$ cat config.mk
export PLATFORM = ihp-sg13g2
export DESIGN_NAME = cover_toggle_collector
export DESIGN_NICKNAME = d
export VERILOG_FILES = /design/src/rtl/cover_toggle_collector.sv
export SDC_FILE = /design/constraint.sdc
export NUM_CORES = 1
export LEC_CHECK = 0
export BUFFER_PORTS_ARGS = -buffer_cell sg13g2_buf_2
export CAP_MARGIN = 40
export CELL_PAD_IN_SITES_DETAIL_PLACEMENT = 1
export CELL_PAD_IN_SITES_GLOBAL_PLACEMENT = 1
export CORE_MARGIN = 20
export CORE_UTILIZATION = 40
export DETAILED_ROUTE_END_ITERATION = 16
export PLACE_DENSITY = 0.92
export SYNTH_ARGS = -nofsm -noshare
export SYNTH_HDL_FRONTEND = slang
export SYNTH_SLANG_ARGS = --single-unit
$ cat constraint.sdc
create_clock -name clock -period 3.1 [get_ports clock]
set_input_delay 0.62 -clock clock [delete_from_list [all_inputs] [get_ports clock]]
set_output_delay 0.62 -clock clock [all_outputs]
set_load 0.03 [all_outputs]
$ cat src/rtl/cover_toggle_collector.sv
// Toggle-coverage collector: sticky hit bitmap, reports each newly covered point's global index once.
// Optional hit_events statistics counter enabled by defining COVER_TOGGLE_STATS_EN.
module cover_toggle_collector #(
  parameter int WIDTH       = 8,
  parameter int COVER_INDEX = 0,
  parameter int IDX_W       = 32
) (
  input  logic                       clock,
  input  logic                       reset,
  input  logic [WIDTH-1:0]           valid,
  input  logic                       clear,
  output logic                       out_valid,
  input  logic                       out_ready,
  output logic [IDX_W-1:0]           out_index,
  output logic [$clog2(WIDTH+1)-1:0] covered_count,
  output logic                       all_covered,
  output logic [31:0]                hit_events
);
  localparam int CW = $clog2(WIDTH+1);

  typedef enum logic {EMPTY = 1'b0, HOLD = 1'b1} state_t;

  function automatic logic [CW-1:0] popcount(input logic [WIDTH-1:0] v);
    logic [CW-1:0] n;
    n = '0;
    for (int i = 0; i < WIDTH; i++) n = n + CW'(v[i]);
    return n;
  endfunction

  function automatic int lowest_set(input logic [WIDTH-1:0] v);
    int idx;
    idx = 0;
    for (int i = WIDTH-1; i >= 0; i--) if (v[i]) idx = i;
    return idx;
  endfunction

  state_t                state_q, state_d;
  logic [WIDTH-1:0]      hit_map;
  logic [WIDTH-1:0]      newly_p0;
  logic [WIDTH-1:0]      pend_p1;
  logic [WIDTH-1:0]      pop_mask;
  logic                  pop;
  int                    pop_idx;
  logic [IDX_W-1:0]      idx_p2;
  logic [CW-1:0]         cnt_p1;

  // Stage 0: strobes against the sticky bitmap
  assign newly_p0 = valid & ~hit_map;

  // Stage 1 -> 2: pick lowest pending point when the output slot is free or being drained
  assign pop      = (|pend_p1) && ((state_q == EMPTY) || out_ready);
  assign pop_idx  = lowest_set(pend_p1);
  assign pop_mask = pop ? (WIDTH'(1) << pop_idx) : '0;

  always_ff @(posedge clock or negedge reset) begin
    if (!reset) begin
      state_q <= EMPTY;
    end else begin
      state_q <= state_d;
    end
  end

  always_comb begin
    state_d = state_q;
    if (clear) begin
      state_d = EMPTY;
    end else begin
      case (state_q)
        EMPTY:   if (|pend_p1) state_d = HOLD;
        HOLD:    if (out_ready && !(|pend_p1)) state_d = EMPTY;
        default: state_d = EMPTY;
      endcase
    end
  end

  always_comb begin
    out_valid = (state_q == HOLD);
  end

  always_ff @(posedge clock or negedge reset) begin
    if (!reset) begin
      hit_map <= '0;
      pend_p1 <= '0;
      cnt_p1  <= '0;
      idx_p2  <= '0;
    end else if (clear) begin
      hit_map <= '0;
      pend_p1 <= '0;
      cnt_p1  <= '0;
    end else begin
      hit_map <= hit_map | valid;
      pend_p1 <= (pend_p1 & ~pop_mask) | newly_p0;
      cnt_p1  <= cnt_p1 + popcount(newly_p0);
      if (pop) idx_p2 <= IDX_W'(COVER_INDEX) + IDX_W'(pop_idx);
    end
  end

  assign out_index     = idx_p2;
  assign covered_count = cnt_p1;
  assign all_covered   = (cnt_p1 == CW'(WIDTH));

`ifdef COVER_TOGGLE_STATS_EN
  function automatic logic [31:0] sat_add32(input logic [31:0] a, input logic [31:0] b);
    logic [32:0] s;
    s = {1'b0, a} + {1'b0, b};
    return s[32] ? 32'hFFFF_FFFF : s[31:0];
  endfunction

  logic [31:0] events_q;

  always_ff @(posedge clock or negedge reset) begin
    if (!reset) begin
      events_q <= '0;
    end else if (clear) begin
      events_q <= '0;
    end else begin
      events_q <= sat_add32(events_q, 32'(popcount(valid)));
    end
  end

  assign hit_events = events_q;
`else
  assign hit_events = '0;
`endif

endmodule

==> results of run 1 <==
[worst max-delay path: stages]
cell            delay [ns]
sg13g2_buf_2          0.06
sg13g2_nor2b_2        0.22
sg13g2_xnor2_1        0.34
sg13g2_mux2_1         0.26
sg13g2_a22oi_1        0.17
sg13g2_a21o_1         0.15
sg13g2_nand4_1        0.23
sg13g2_and3_1         0.15
sg13g2_or4_1          0.19
[through the flow]
step | cell area, sq um | utilization (%) | power, mW | worst slack, ns
floorplan | 3870 | - | 0.805 | 0.993
detailed placement | 3640 | 45.4 | 0.889 | 0.593
CTS | 3710 | 46.3 | 1.02 | 0.798
finish | 3710 | 46.3 | 1.01 | 0.775
global route | 3710 | 46.3 | 1.07 | 0.691
global placement | 3640 | 45.4 | 0.874 | 0.685
[metal layers]
metal	vias up	share of wire, %
Metal1	887	-
Metal2	793	55
Metal3	21	44
Metal4	0	1.3
Metal5	-	0
[state kept, by name, indices dropped and copies added, names as in the netlist]
name,count
hit_map,8
pend_p1,8
out_index,3
out_valid,1
covered_count,4
[layout make-up]
type	instances	share of cell area, %
clock buffer	5	1.96
inverter	10	1.47
multi-input combinational	170	45.7
sequential	24	31.7
tie	61	11.9
timing repair buffer	32	7.23
[Yosys cell counts (2+ instances only)]
master           number  area share [%]
sg13g2_xnor2_1       13             5.5
sg13g2_inv_1         10             1.6
sg13g2_nor2_1        30             6.3
sg13g2_o21ai_1       16             4.2
sg13g2_nor4_1         6             1.9
sg13g2_nand3b_1       4             1.5
sg13g2_nand4_1       10             3.2
sg13g2_mux2_1         6             3.2
sg13g2_nand2_1       15             3.2
sg13g2_buf_1         69              15
sg13g2_nor3_1        10             2.6
sg13g2_nand2b_1      10             2.6
sg13g2_and2_1         2            0.53
sg13g2_dfrbpq_1      24              34
sg13g2_and3_1         3             1.1
sg13g2_a22oi_1        4             1.3
sg13g2_nor2b_1       10             2.6
sg13g2_a21o_1         3             1.1
sg13g2_a221oi_1       4             1.7
sg13g2_nand3_1        4             1.1
sg13g2_a21oi_1       15             4.0
[cell usage in the layout (no fill, tap or decap), types with 5 or more instances in the layout]
master,n
sg13g2_a21oi_1,15
sg13g2_buf_1,12
sg13g2_buf_2,20
sg13g2_buf_4,5
sg13g2_dfrbpq_1,24
sg13g2_inv_1,10
sg13g2_mux2_1,6
sg13g2_nand2_1,15
sg13g2_nand2b_1,10
sg13g2_nand4_1,10
sg13g2_nor2_1,30
sg13g2_nor2b_1,10
sg13g2_nor3_1,10
sg13g2_nor4_1,6
sg13g2_o21ai_1,16
sg13g2_tielo,61
sg13g2_xnor2_1,13
[where the power goes]
group,switching (mW),internal (mW)
clock network,0.0657,0.0595
logic,0.244,0.136
registers,0.0308,0.477
[kinds of logic after synthesis]
group	Yosys count	share of synthesized area (%)
AOI/OAI and AO/OA	42	12.2
DFF	24	34.2
xor gates and xnor gates	13	5.49
other	1	0.211
buffers and inverters	79	16.2
and+or+nand+nor	109	28.5
muxes	6	3.17
[final timing paths]
path / endpoint / slack, ns / cells past startpoint
worst max-delay path: covered_count[3] / 0.77 / 9
worst min-delay path: out_index[2] / 0.30 / 2
worst max register to register: covered_count[3] / 1.12 / 8
worst min register to register: out_index[2] / 0.30 / 2
max in group asynchronous: hit_map[1] / 2.18 / 2
min in group asynchronous: pend_p1[7] / 0.62 / 1
==> reports/metrics.json, run 1 <==
{
  "global_route_wire_length_before_repair": {"value": 12.1, "unit": "mm"},
  "detail_route.drc_violations": {"value": 0},
  "rsz0062_at_grt": {"value": "false"},
  "well_tap_count": {"value": 0},
  "r2r_start": {"value": "hit_map[0]"},
  "grt.overflow.total": {"value": 0},
  "final_cells": {"value": 302},
  "fp.dieArea": {"value": 17600, "unit": "sq um"},
  "setup-violations-final": {"value": 0},
  "cp.arrival": {"value": 2.40, "unit": "ns"},
  "grt-busiest-layer": {"value": "Metal2"},
  "detailedPlacementHpwl": {"value": 6.70, "unit": "mm"},
  "min_from": {"value": "out_index[2]"},
  "hold_path_class": {"value": "flip-flop to flip-flop"},
  "design.final.nets": {"value": 316},
  "number_of_max_fanout_violations_in_the_final_report": {"value": 0},
  "cts_buffers": {"value": 5},
  "synth_cells": {"value": 274},
  "final_period_minus_worst_setup_slack": {"value": 2.33, "unit": "ns"},
  "initial_core_utilization": {"value": 42.9, "unit": "%"},
  "cts_max_level": {"value": 2},
  "layout-area-overhead-vs-synth": {"value": 8.03, "unit": "%"},
  "cts-hold-fix-buffers": {"value": 0},
  "detail_route.wl_per_cell": {"value": 26.5, "unit": "microns"},
  "route.vias.total": {"value": 1701},
  "cp-end-kind": {"value": "flip-flop"},
  "wl_metal2": {"value": 4.39, "unit": "mm"},
  "yosysWarningCount": {"value": 1},
  "worst-slew-pin-transition": {"value": 0.382, "unit": "ns"},
  "critical_path_peak_fanout": {"value": 8},
  "critPathLaunch": {"value": "valid[0]"},
  "cts.clk_slew.worst_paths": {"value": 0.04, "unit": "ns"},
  "maxSlewViolCount": {"value": 0},
  "worst_skew_late_latency": {"value": 0.19, "unit": "ns"},
  "route.metal4.wl": {"value": 104, "unit": "microns"},
  "synthesis.area_per_instance": {"value": 12.5, "unit": "sq um"},
  "placed_cells_incl_taps": {"value": 297},
  "worst_clock_skew": {"value": 0.00985, "unit": "ns"},
  "netlist_area": {"value": 3440, "unit": "sq um"},
  "antenna_found_initial": {"value": 0},
  "vdd.ir_drop.worst": {"value": 0.00148, "unit": "V"},
  "tns": {"value": 0, "unit": "ns"},
  "multi_input_comb_area": {"value": 1700, "unit": "sq um"},
  "route.metal3.wl": {"value": 3.50, "unit": "mm"},
  "core_area": {"value": 8010, "unit": "sq um"},
  "tritoncts": {"value": "done"},
  "yosysSeqAreaShare": {"value": 34.2, "unit": "%"},
  "clock_tree.buffer_depth": {"value": 2},
  "post-cts-setup-buffers": {"value": 0},
  "drt-vias-per-instance": {"value": 5.63},
  "floorplan.io_pins": {"value": 82},
  "drt_wl_total": {"value": 8.00, "unit": "mm"},
  "use_metal2": {"value": 15.4, "unit": "%"},
  "hold-worst-slack": {"value": 0.297, "unit": "ns"},
  "width_of_the_die": {"value": 133, "unit": "microns"},
  "post_cts_resized": {"value": 0},
  "worst_setup_path_start_kind": {"value": "input port"},
  "drtPass1Iterations": {"value": 4},
  "achievable-frequency": {"value": 430, "unit": "MHz"},
  "globalplace.congestion": {"value": 0.537},
  "via_count_of_the_first_global_routing_pass": {"value": 1784},
  "p_leak": {"value": 246, "unit": "nW"},
  "cts_sinks": {"value": 24},
  "cellPowerDensity": {"value": 273, "unit": "nW/um^2"},
  "timing.max_slew.rel_slack": {"value": 84.8, "unit": "%"},
  "layout-drive-gt1-share": {"value": 8.61, "unit": "%"},
  "diodes": {"value": 0},
  "io_buffers": {"value": 20},
  "required_time_at_the_worst_slack_endpoint": {"value": 3.17, "unit": "ns"},
  "ctsRootBufferMaster": {"value": "sg13g2_buf_4"},
  "rows": {"value": 23},
  "largest_net_degree_at_the_start_of_global_routing": {"value": 9},
  "gr-usage-metal3": {"value": 9.70, "unit": "%"},
  "floorplan.die.height": {"value": 133, "unit": "microns"},
  "ys_seq_elements": {"value": 24},
  "critical_path_class": {"value": "input port to flip-flop"},
  "outcome": {"value": "finished, final reports clean"},
  "synthFlopType": {"value": "sg13g2_dfrbpq_1"},
  "synth.distinct_cells": {"value": 27},
  "seqCellArea": {"value": 1180, "unit": "sq um"},
  "use_metal4": {"value": 0.134, "unit": "%"},
  "drt_iter0_markers": {"value": 118},
  "antenna_violating_nets_remaining": {"value": 0},
  "fillerInstances": {"value": 631},
  "layout_worst_path_cycle_share": {"value": 75.0, "unit": "%"},
  "max_cap_violations": {"value": 0},
  "grt_use_total": {"value": 6.13, "unit": "%"},
  "count_of_final_hold_check_violations": {"value": 0}
}
No activity file was read; power rests on OpenSTA's default activity.
==> run 2, diff against run 1 <==
Settings changed: CORE_UTILIZATION 40 to 37, PLACE_DENSITY 0.92 to 0.86.
Clock period 3.1 ns to 2.2 ns, I/O delays scaled along.
==> run 2 against run 1 <==
Core utilization down 3.0 points. Total power grew 41%. Cell count up 2.6%. Register-to-register slack worse by 0.71 ns. Design area rose by 1.6%. Flip-flop and latch count unchanged. Sequential share of layout area is 0.49 points lower. Non-clock buffer count up 8. Largest cell class unchanged. Clock power up 40%.
==> reports/metrics.json, run 2 (synthesis results as in run 1) <==
{
  "totalPowerFinal": {"value": 1.43, "unit": "mW"},
  "drt_wl_total": {"value": 7.82, "unit": "mm"},
  "critical_path_peak_fanout": {"value": 7},
  "global_route_wire_length_before_repair": {"value": 11.7, "unit": "mm"},
  "fp.dieArea": {"value": 18600, "unit": "sq um"},
  "timing.max_slew.rel_slack": {"value": 83.9, "unit": "%"},
  "antenna_violating_nets_remaining": {"value": 0},
  "ctsRootBufferMaster": {"value": "sg13g2_buf_4"},
  "cp.arrival": {"value": 2.02, "unit": "ns"},
  "detailedPlacementHpwl": {"value": 6.65, "unit": "mm"},
  "hold_path_class": {"value": "flip-flop to flip-flop"},
  "cp-end-kind": {"value": "flip-flop"},
  "outcome": {"value": "finished, final reports clean"},
  "cts_sinks": {"value": 24},
  "vdd.ir_drop.worst": {"value": 0.00398, "unit": "V"},
  "worst-slew-pin-transition": {"value": 0.403, "unit": "ns"},
  "required_time_at_the_worst_slack_endpoint": {"value": 2.28, "unit": "ns"},
  "detail_route.wl_per_cell": {"value": 25.2, "unit": "microns"},
  "well_tap_count": {"value": 0},
  "hold-worst-slack": {"value": 0.296, "unit": "ns"},
  "tns": {"value": 0, "unit": "ns"},
  "design.final.nets": {"value": 324},
  "globalplace.congestion": {"value": 0.534},
  "clock_tree.buffer_depth": {"value": 2},
  "setup-violations-final": {"value": 0},
  "diodes": {"value": 0},
  "post_cts_resized": {"value": 0},
  "io_buffers": {"value": 20},
  "antenna_found_initial": {"value": 0},
  "cellPowerDensity": {"value": 379, "unit": "nW/um^2"},
  "drt_iter0_markers": {"value": 95},
  "most_common_library_cell_in_the_layout_ignoring_fill_and_taps": {"value": "sg13g2_tielo"},
  "layout-drive-gt1-share": {"value": 8.39, "unit": "%"},
  "cts_max_level": {"value": 2},
  "grt.overflow.total": {"value": 0},
  "maxSlewViolCount": {"value": 0},
  "max_cap_violations": {"value": 0},
  "layout_worst_path_cycle_share": {"value": 88.3, "unit": "%"},
  "minimum_setup_slack_after_placement": {"value": 0.0767, "unit": "ns"},
  "final_area": {"value": 3770, "unit": "sq um"},
  "rsz0062_at_grt": {"value": "false"},
  "worst_setup_path_start_kind": {"value": "input port"},
  "dpl_cell_area": {"value": 3700, "unit": "sq um"},
  "via_count_of_the_first_global_routing_pass": {"value": 1815},
  "achievable-frequency": {"value": 514, "unit": "MHz"},
  "critical_path_class": {"value": "input port to flip-flop"},
  "route.vias.total": {"value": 1728},
  "cts.clk_slew.worst_paths": {"value": 0.04, "unit": "ns"},
  "grt_use_total": {"value": 5.64, "unit": "%"},
  "rows": {"value": 24},
  "core_area": {"value": 8710, "unit": "sq um"},
  "number_of_max_fanout_violations_in_the_final_report": {"value": 0},
  "mostFrequentLayoutCells": {"value": "sg13g2_tielo (61), sg13g2_nor2_1 (30), sg13g2_dfrbpq_1 (24)"},
  "detail_route.drc_violations": {"value": 0},
  "count_of_final_hold_check_violations": {"value": 0},
  "worst_skew_late_latency": {"value": 0.19, "unit": "ns"},
  "worst_clock_skew": {"value": 0.00247, "unit": "ns"},
  "layout-area-overhead-vs-synth": {"value": 9.71, "unit": "%"},
  "cts_buffers": {"value": 5},
  "setup_ws": {"value": 0.256, "unit": "ns"},
  "post-cts-setup-buffers": {"value": 0},
  "drtPass1Iterations": {"value": 4},
  "floorplan.io_pins": {"value": 82},
  "width_of_the_die": {"value": 136, "unit": "microns"},
  "largest_net_degree_at_the_start_of_global_routing": {"value": 9},
  "p_leak": {"value": 290, "unit": "nW"},
  "tritoncts": {"value": "done"},
  "initial_core_utilization": {"value": 39.5, "unit": "%"},
  "drt-vias-per-instance": {"value": 5.57},
  "floorplan.die.height": {"value": 136, "unit": "microns"},
  "final_period_minus_worst_setup_slack": {"value": 1.94, "unit": "ns"},
  "cts-hold-fix-buffers": {"value": 0}
}
run 2: changes by cell type in the layout (fill, tap and decap cells not counted), sizes merged:
| cell | change |
|---|---|
| buf | +8 |
run 2: final cells by class:
| cell class | count | area (sq um) |
|---|---|---|
| Multi-Input combinational cell | 170 | 1700 |
| Tie cell | 61 | 443 |
| Sequential cell | 24 | 1180 |
| Inverter | 10 | 54.4 |
| Timing Repair Buffer | 40 | 327 |
| Clock buffer | 5 | 72.6 |
| Fill cell | 674 | 4940 |
run 2: where the power goes:
| part | internal, mW | switching (mW) |
|---|---|---|
| Sequential | 0.672 | 0.0341 |
| Combinational | 0.198 | 0.350 |
| Clock | 0.0838 | 0.0907 |
run 2: worst max-delay path, stage by stage:
cell	delay, ns
sg13g2_buf_2	0.06
sg13g2_nor2b_1	0.13
sg13g2_buf_1	0.16
sg13g2_buf_1	0.17
sg13g2_nor2_1	0.06
sg13g2_mux2_1	0.16
sg13g2_a22oi_1	0.17
sg13g2_a21o_1	0.16
sg13g2_nand4_1	0.17
sg13g2_buf_1	0.14
sg13g2_a22oi_1	0.08
sg13g2_or4_1	0.11
run 2: final timing paths:
path	start	end	slack (ns)	cells after the start
setup / recovery	valid[7]	covered_count[3]	0.26	12
hold / removal	out_index[2]	out_index[2]	0.30	2
setup reg to reg	hit_map[7]	covered_count[3]	0.41	11
hold reg to reg	out_index[2]	out_index[2]	0.30	2
max in group asynchronous	reset	pend_p1[3]	1.24	3
min in group asynchronous	reset	out_index[0]	0.47	1
run 2: metrics by stage:
stage | utilization, % | cells
6_report | 43.3 | 310
5_1_grt | 43.3 | 310
4_1_cts | 43.3 | 310
3_5_place_dp | 42.5 | 305
3_3_place_gp | 42.5 | 305
2_1_floorplan | - | 334
run 2: per-layer routing:
| metal | track usage [%] | wire, microns | up-vias |
|---|---|---|---|
| Metal1 | - | - | 905 |
| Metal2 | 13.8 | 4090 | 796 |
| Metal3 | 9.28 | 3600 | 27 |
| Metal4 | 0 | 128 | 0 |
| Metal5 | 0 | 0 | - |
==> run 3, diff against run 2 <==
Settings changed: ABC_AREA set to 1, CORE_UTILIZATION 37 to 35, PLACE_DENSITY 0.86 to 0.87.
==> run 3 against run 2 <==
First-iteration DRC count is 22% lower. Critical path type unchanged. Core utilization is 3.0 points lower. Hold slack better by 0.00087 ns. Wire length is 21% lower.
==> reports/metrics.json, run 3 <==
{
  "worst_setup_path_start_kind": {"value": "input port"},
  "worst_skew_late_latency": {"value": 0.19, "unit": "ns"},
  "initial_core_utilization": {"value": 36.7, "unit": "%"},
  "layout-area-overhead-vs-synth": {"value": 9.57, "unit": "%"},
  "mostFrequentLayoutCells": {"value": "sg13g2_tielo (61), sg13g2_inv_1 (39), sg13g2_a21oi_1 (24), sg13g2_dfrbpq_1 (24), sg13g2_buf_2 (20)"},
  "fp.dieArea": {"value": 17100, "unit": "sq um"},
  "rsz0062_at_grt": {"value": "false"},
  "synth.top_cells.by_count": {"value": "sg13g2_buf_1 (63), sg13g2_inv_1 (39), sg13g2_a21oi_1 (24), sg13g2_dfrbpq_1 (24), sg13g2_nor2_1 (18)"},
  "drt-vias-per-instance": {"value": 4.75},
  "critical_path_peak_fanout": {"value": 4},
  "synth.distinct_cells": {"value": 24},
  "maxSlewViolCount": {"value": 0},
  "multi_input_comb_area": {"value": 1020, "unit": "sq um"},
  "tritoncts": {"value": "done"},
  "cp.arrival": {"value": 1.91, "unit": "ns"},
  "max_cap_violations": {"value": 0},
  "slowest_stage": {"value": "sg13g2_nand3_1"},
  "globalplace.congestion": {"value": 0.554},
  "vdd.ir_drop.worst": {"value": 0.00264, "unit": "V"},
  "fillerInstances": {"value": 616},
  "timing.max_slew.rel_slack": {"value": 89.5, "unit": "%"},
  "synth.mux.area_fraction": {"value": 0.629, "unit": "%"},
  "layout-drive-gt1-share": {"value": 11.9, "unit": "%"},
  "cts.clk_slew.worst_paths": {"value": 0.05, "unit": "ns"},
  "grt.overflow.total": {"value": 0},
  "cp-end-kind": {"value": "flip-flop"},
  "diodes": {"value": 0},
  "post-cts-setup-buffers": {"value": 0},
  "cts-hold-fix-buffers": {"value": 0},
  "netlist_area": {"value": 2880, "unit": "sq um"},
  "floorplan.die.height": {"value": 131, "unit": "microns"},
  "yosysWarningCount": {"value": 1},
  "cts_max_level": {"value": 2},
  "io_buffers": {"value": 20},
  "totalPowerFinal": {"value": 1.24, "unit": "mW"},
  "final_period_minus_worst_setup_slack": {"value": 1.83, "unit": "ns"},
  "grt_use_total": {"value": 5.09, "unit": "%"},
  "largest_net_degree_at_the_start_of_global_routing": {"value": 9},
  "drtPass1Iterations": {"value": 4},
  "via_count_of_the_first_global_routing_pass": {"value": 1406},
  "hold_path_class": {"value": "flip-flop to flip-flop"},
  "rows": {"value": 23},
  "post-synth-top-area-cell": {"value": "sg13g2_dfrbpq_1"},
  "p_leak": {"value": 272, "unit": "nW"},
  "layout_worst_path_cycle_share": {"value": 83.4, "unit": "%"},
  "core_area": {"value": 7850, "unit": "sq um"},
  "synthTopCellsByArea": {"value": "sg13g2_dfrbpq_1 (41%), sg13g2_buf_1 (16%), sg13g2_a21oi_1 (7.6%)"},
  "gr-usage-metal3": {"value": 7.96, "unit": "%"},
  "route.vias.total": {"value": 1274},
  "most_common_library_cell_in_the_layout_ignoring_fill_and_taps": {"value": "sg13g2_tielo"},
  "width_of_the_die": {"value": 131, "unit": "microns"},
  "setup-violations-final": {"value": 0},
  "synthFlopType": {"value": "sg13g2_dfrbpq_1"},
  "well_tap_count": {"value": 0},
  "detail_route.wl_per_cell": {"value": 23.0, "unit": "microns"},
  "number_of_max_fanout_violations_in_the_final_report": {"value": 0},
  "critical_path.max_stage_delay": {"value": 0.18, "unit": "ns"},
  "detail_route.drc_violations": {"value": 0},
  "synth-compound-area-share": {"value": 11.5, "unit": "%"},
  "ctsRootBufferMaster": {"value": "sg13g2_buf_4"},
  "post_synth_and_or_nand_nor_area_fraction": {"value": 20.2, "unit": "%"},
  "min_from": {"value": "hit_map[1]"},
  "achievable-frequency": {"value": 545, "unit": "MHz"},
  "design.final.nets": {"value": 282},
  "synth_comb_area_leader": {"value": "buffers and inverters"},
  "synthesis.area_per_instance": {"value": 12.0, "unit": "sq um"},
  "antenna_violating_nets_remaining": {"value": 0},
  "seqCellArea": {"value": 1180, "unit": "sq um"},
  "worst_clock_skew": {"value": 0.00277, "unit": "ns"},
  "worst-slew-pin-transition": {"value": 0.262, "unit": "ns"},
  "detailedPlacementHpwl": {"value": 5.30, "unit": "mm"},
  "synth_cells": {"value": 240},
  "critical_path_class": {"value": "input port to flip-flop"},
  "synth_xor_xnor_area_share": {"value": 3.02, "unit": "%"},
  "drt_wl_total": {"value": 6.18, "unit": "mm"},
  "ys_seq_elements": {"value": 24},
  "required_time_at_the_worst_slack_endpoint": {"value": 2.28, "unit": "ns"},
  "r2r_start": {"value": "covered_count[0]"},
  "floorplan.io_pins": {"value": 82},
  "worst_path_most_repeated_cell": {"value": "sg13g2_nand3_1"},
  "cts_buffers": {"value": 5},
  "outcome": {"value": "finished, final reports clean"},
  "cts_sinks": {"value": 24},
  "yosysSeqAreaShare": {"value": 40.8, "unit": "%"},
  "critPathLaunch": {"value": "valid[0]"},
  "tns": {"value": 0, "unit": "ns"},
  "area_share_of_the_largest_cell_type_after_synthesis": {"value": 40.8, "unit": "%"},
  "grt-busiest-layer": {"value": "Metal2"},
  "count_of_final_hold_check_violations": {"value": 0},
  "antenna_found_initial": {"value": 0},
  "clock_tree.buffer_depth": {"value": 2},
  "use_metal2": {"value": 13.0, "unit": "%"},
  "cellPowerDensity": {"value": 394, "unit": "nW/um^2"},
  "global_route_wire_length_before_repair": {"value": 9.46, "unit": "mm"},
  "use_metal4": {"value": 0, "unit": "%"},
  "post_cts_resized": {"value": 0},
  "drt_iter0_markers": {"value": 74},
  "timing.critical_path.cells": {"value": "buf_2 -> nand3_1 -> nand3_1 -> nand3_1 -> nand3_1 -> nand3_1 -> nand3_1 -> nand3_1 -> a21oi_2 -> o21ai_1 -> nand2_2 -> nand2_1 -> nand2b_2 -> nor2b_1"},
  "yosysMostFrequentCell": {"value": "sg13g2_buf_1"}
}
## run 3: changes by cell type in the layout (fill, tap and decap cells not counted), sizes merged, moves of 7 or more
cell / delta
a21oi: +10
buf: -14
inv: +30
nand2b: -7
nand3: +12
nand4: -10
nor2: -11
nor2b: -7
nor3: -7
xnor2: -11
## run 3: metrics by stage
step	cells	util (%)	setup slack (ns)	cell area (sq um)	hold WS, ns
finish	268	40.3	0.366	3160	0.297
global route	268	40.3	0.160	3160	0.315
CTS	268	40.3	0.382	3160	0.298
detailed placement	263	39.3	0.175	3090	0.283
global placement	263	39.3	0.230	3090	0.280
floorplan	300	-	0.533	3320	0.271
## run 3: logic make-up after synthesis
logic type | count (synthesis)
DFF | 24
buffers and inverters | 103
AOI/OAI and AO/OA | 36
other | 1
and+or+nand+nor | 69
muxes | 1
xor gates and xnor gates | 6
## run 3: layout make-up
cell class | instances | area share, %
tie cells | 61 | 14.0
clock buffers | 5 | 2.30
flip-flops and latches | 24 | 37.2
repair buffers | 26 | 7.12
inverters | 40 | 7.06
multi-input cells | 112 | 32.3
## run 3: routing by layer
metal,up-vias,wire (microns)
Metal4,0,41
Metal3,8,2630
Metal2,565,3510
Metal5,-,0
Metal1,701,-
## run 3: worst paths after layout
path / to / cells after the start / slack (ns)
min in group asynchronous: hit_map[1] / 1 / 0.49
max in group asynchronous: pend_p1[0] / 3 / 1.28
max: covered_count[3] / 14 / 0.37
max reg2reg: covered_count[3] / 13 / 0.44
min reg2reg: hit_map[1] / 2 / 0.30
min: hit_map[1] / 2 / 0.30
## run 3: critical path, delay by kind of cell
family / cells / cell delay, ns
compound gates: 2 / 0.22
buf+inv: 1 / 0.07
simple gates: 11 / 1.18
## run 3: report_power, final
part | internal (mW) | switching [mW] | total [mW]
Clock | 0.0839 | 0.0949 | 0.179
Sequential | 0.665 | 0.0260 | 0.691
Combinational | 0.118 | 0.255 | 0.373
Total | 0.867 | 0.376 | 1.24
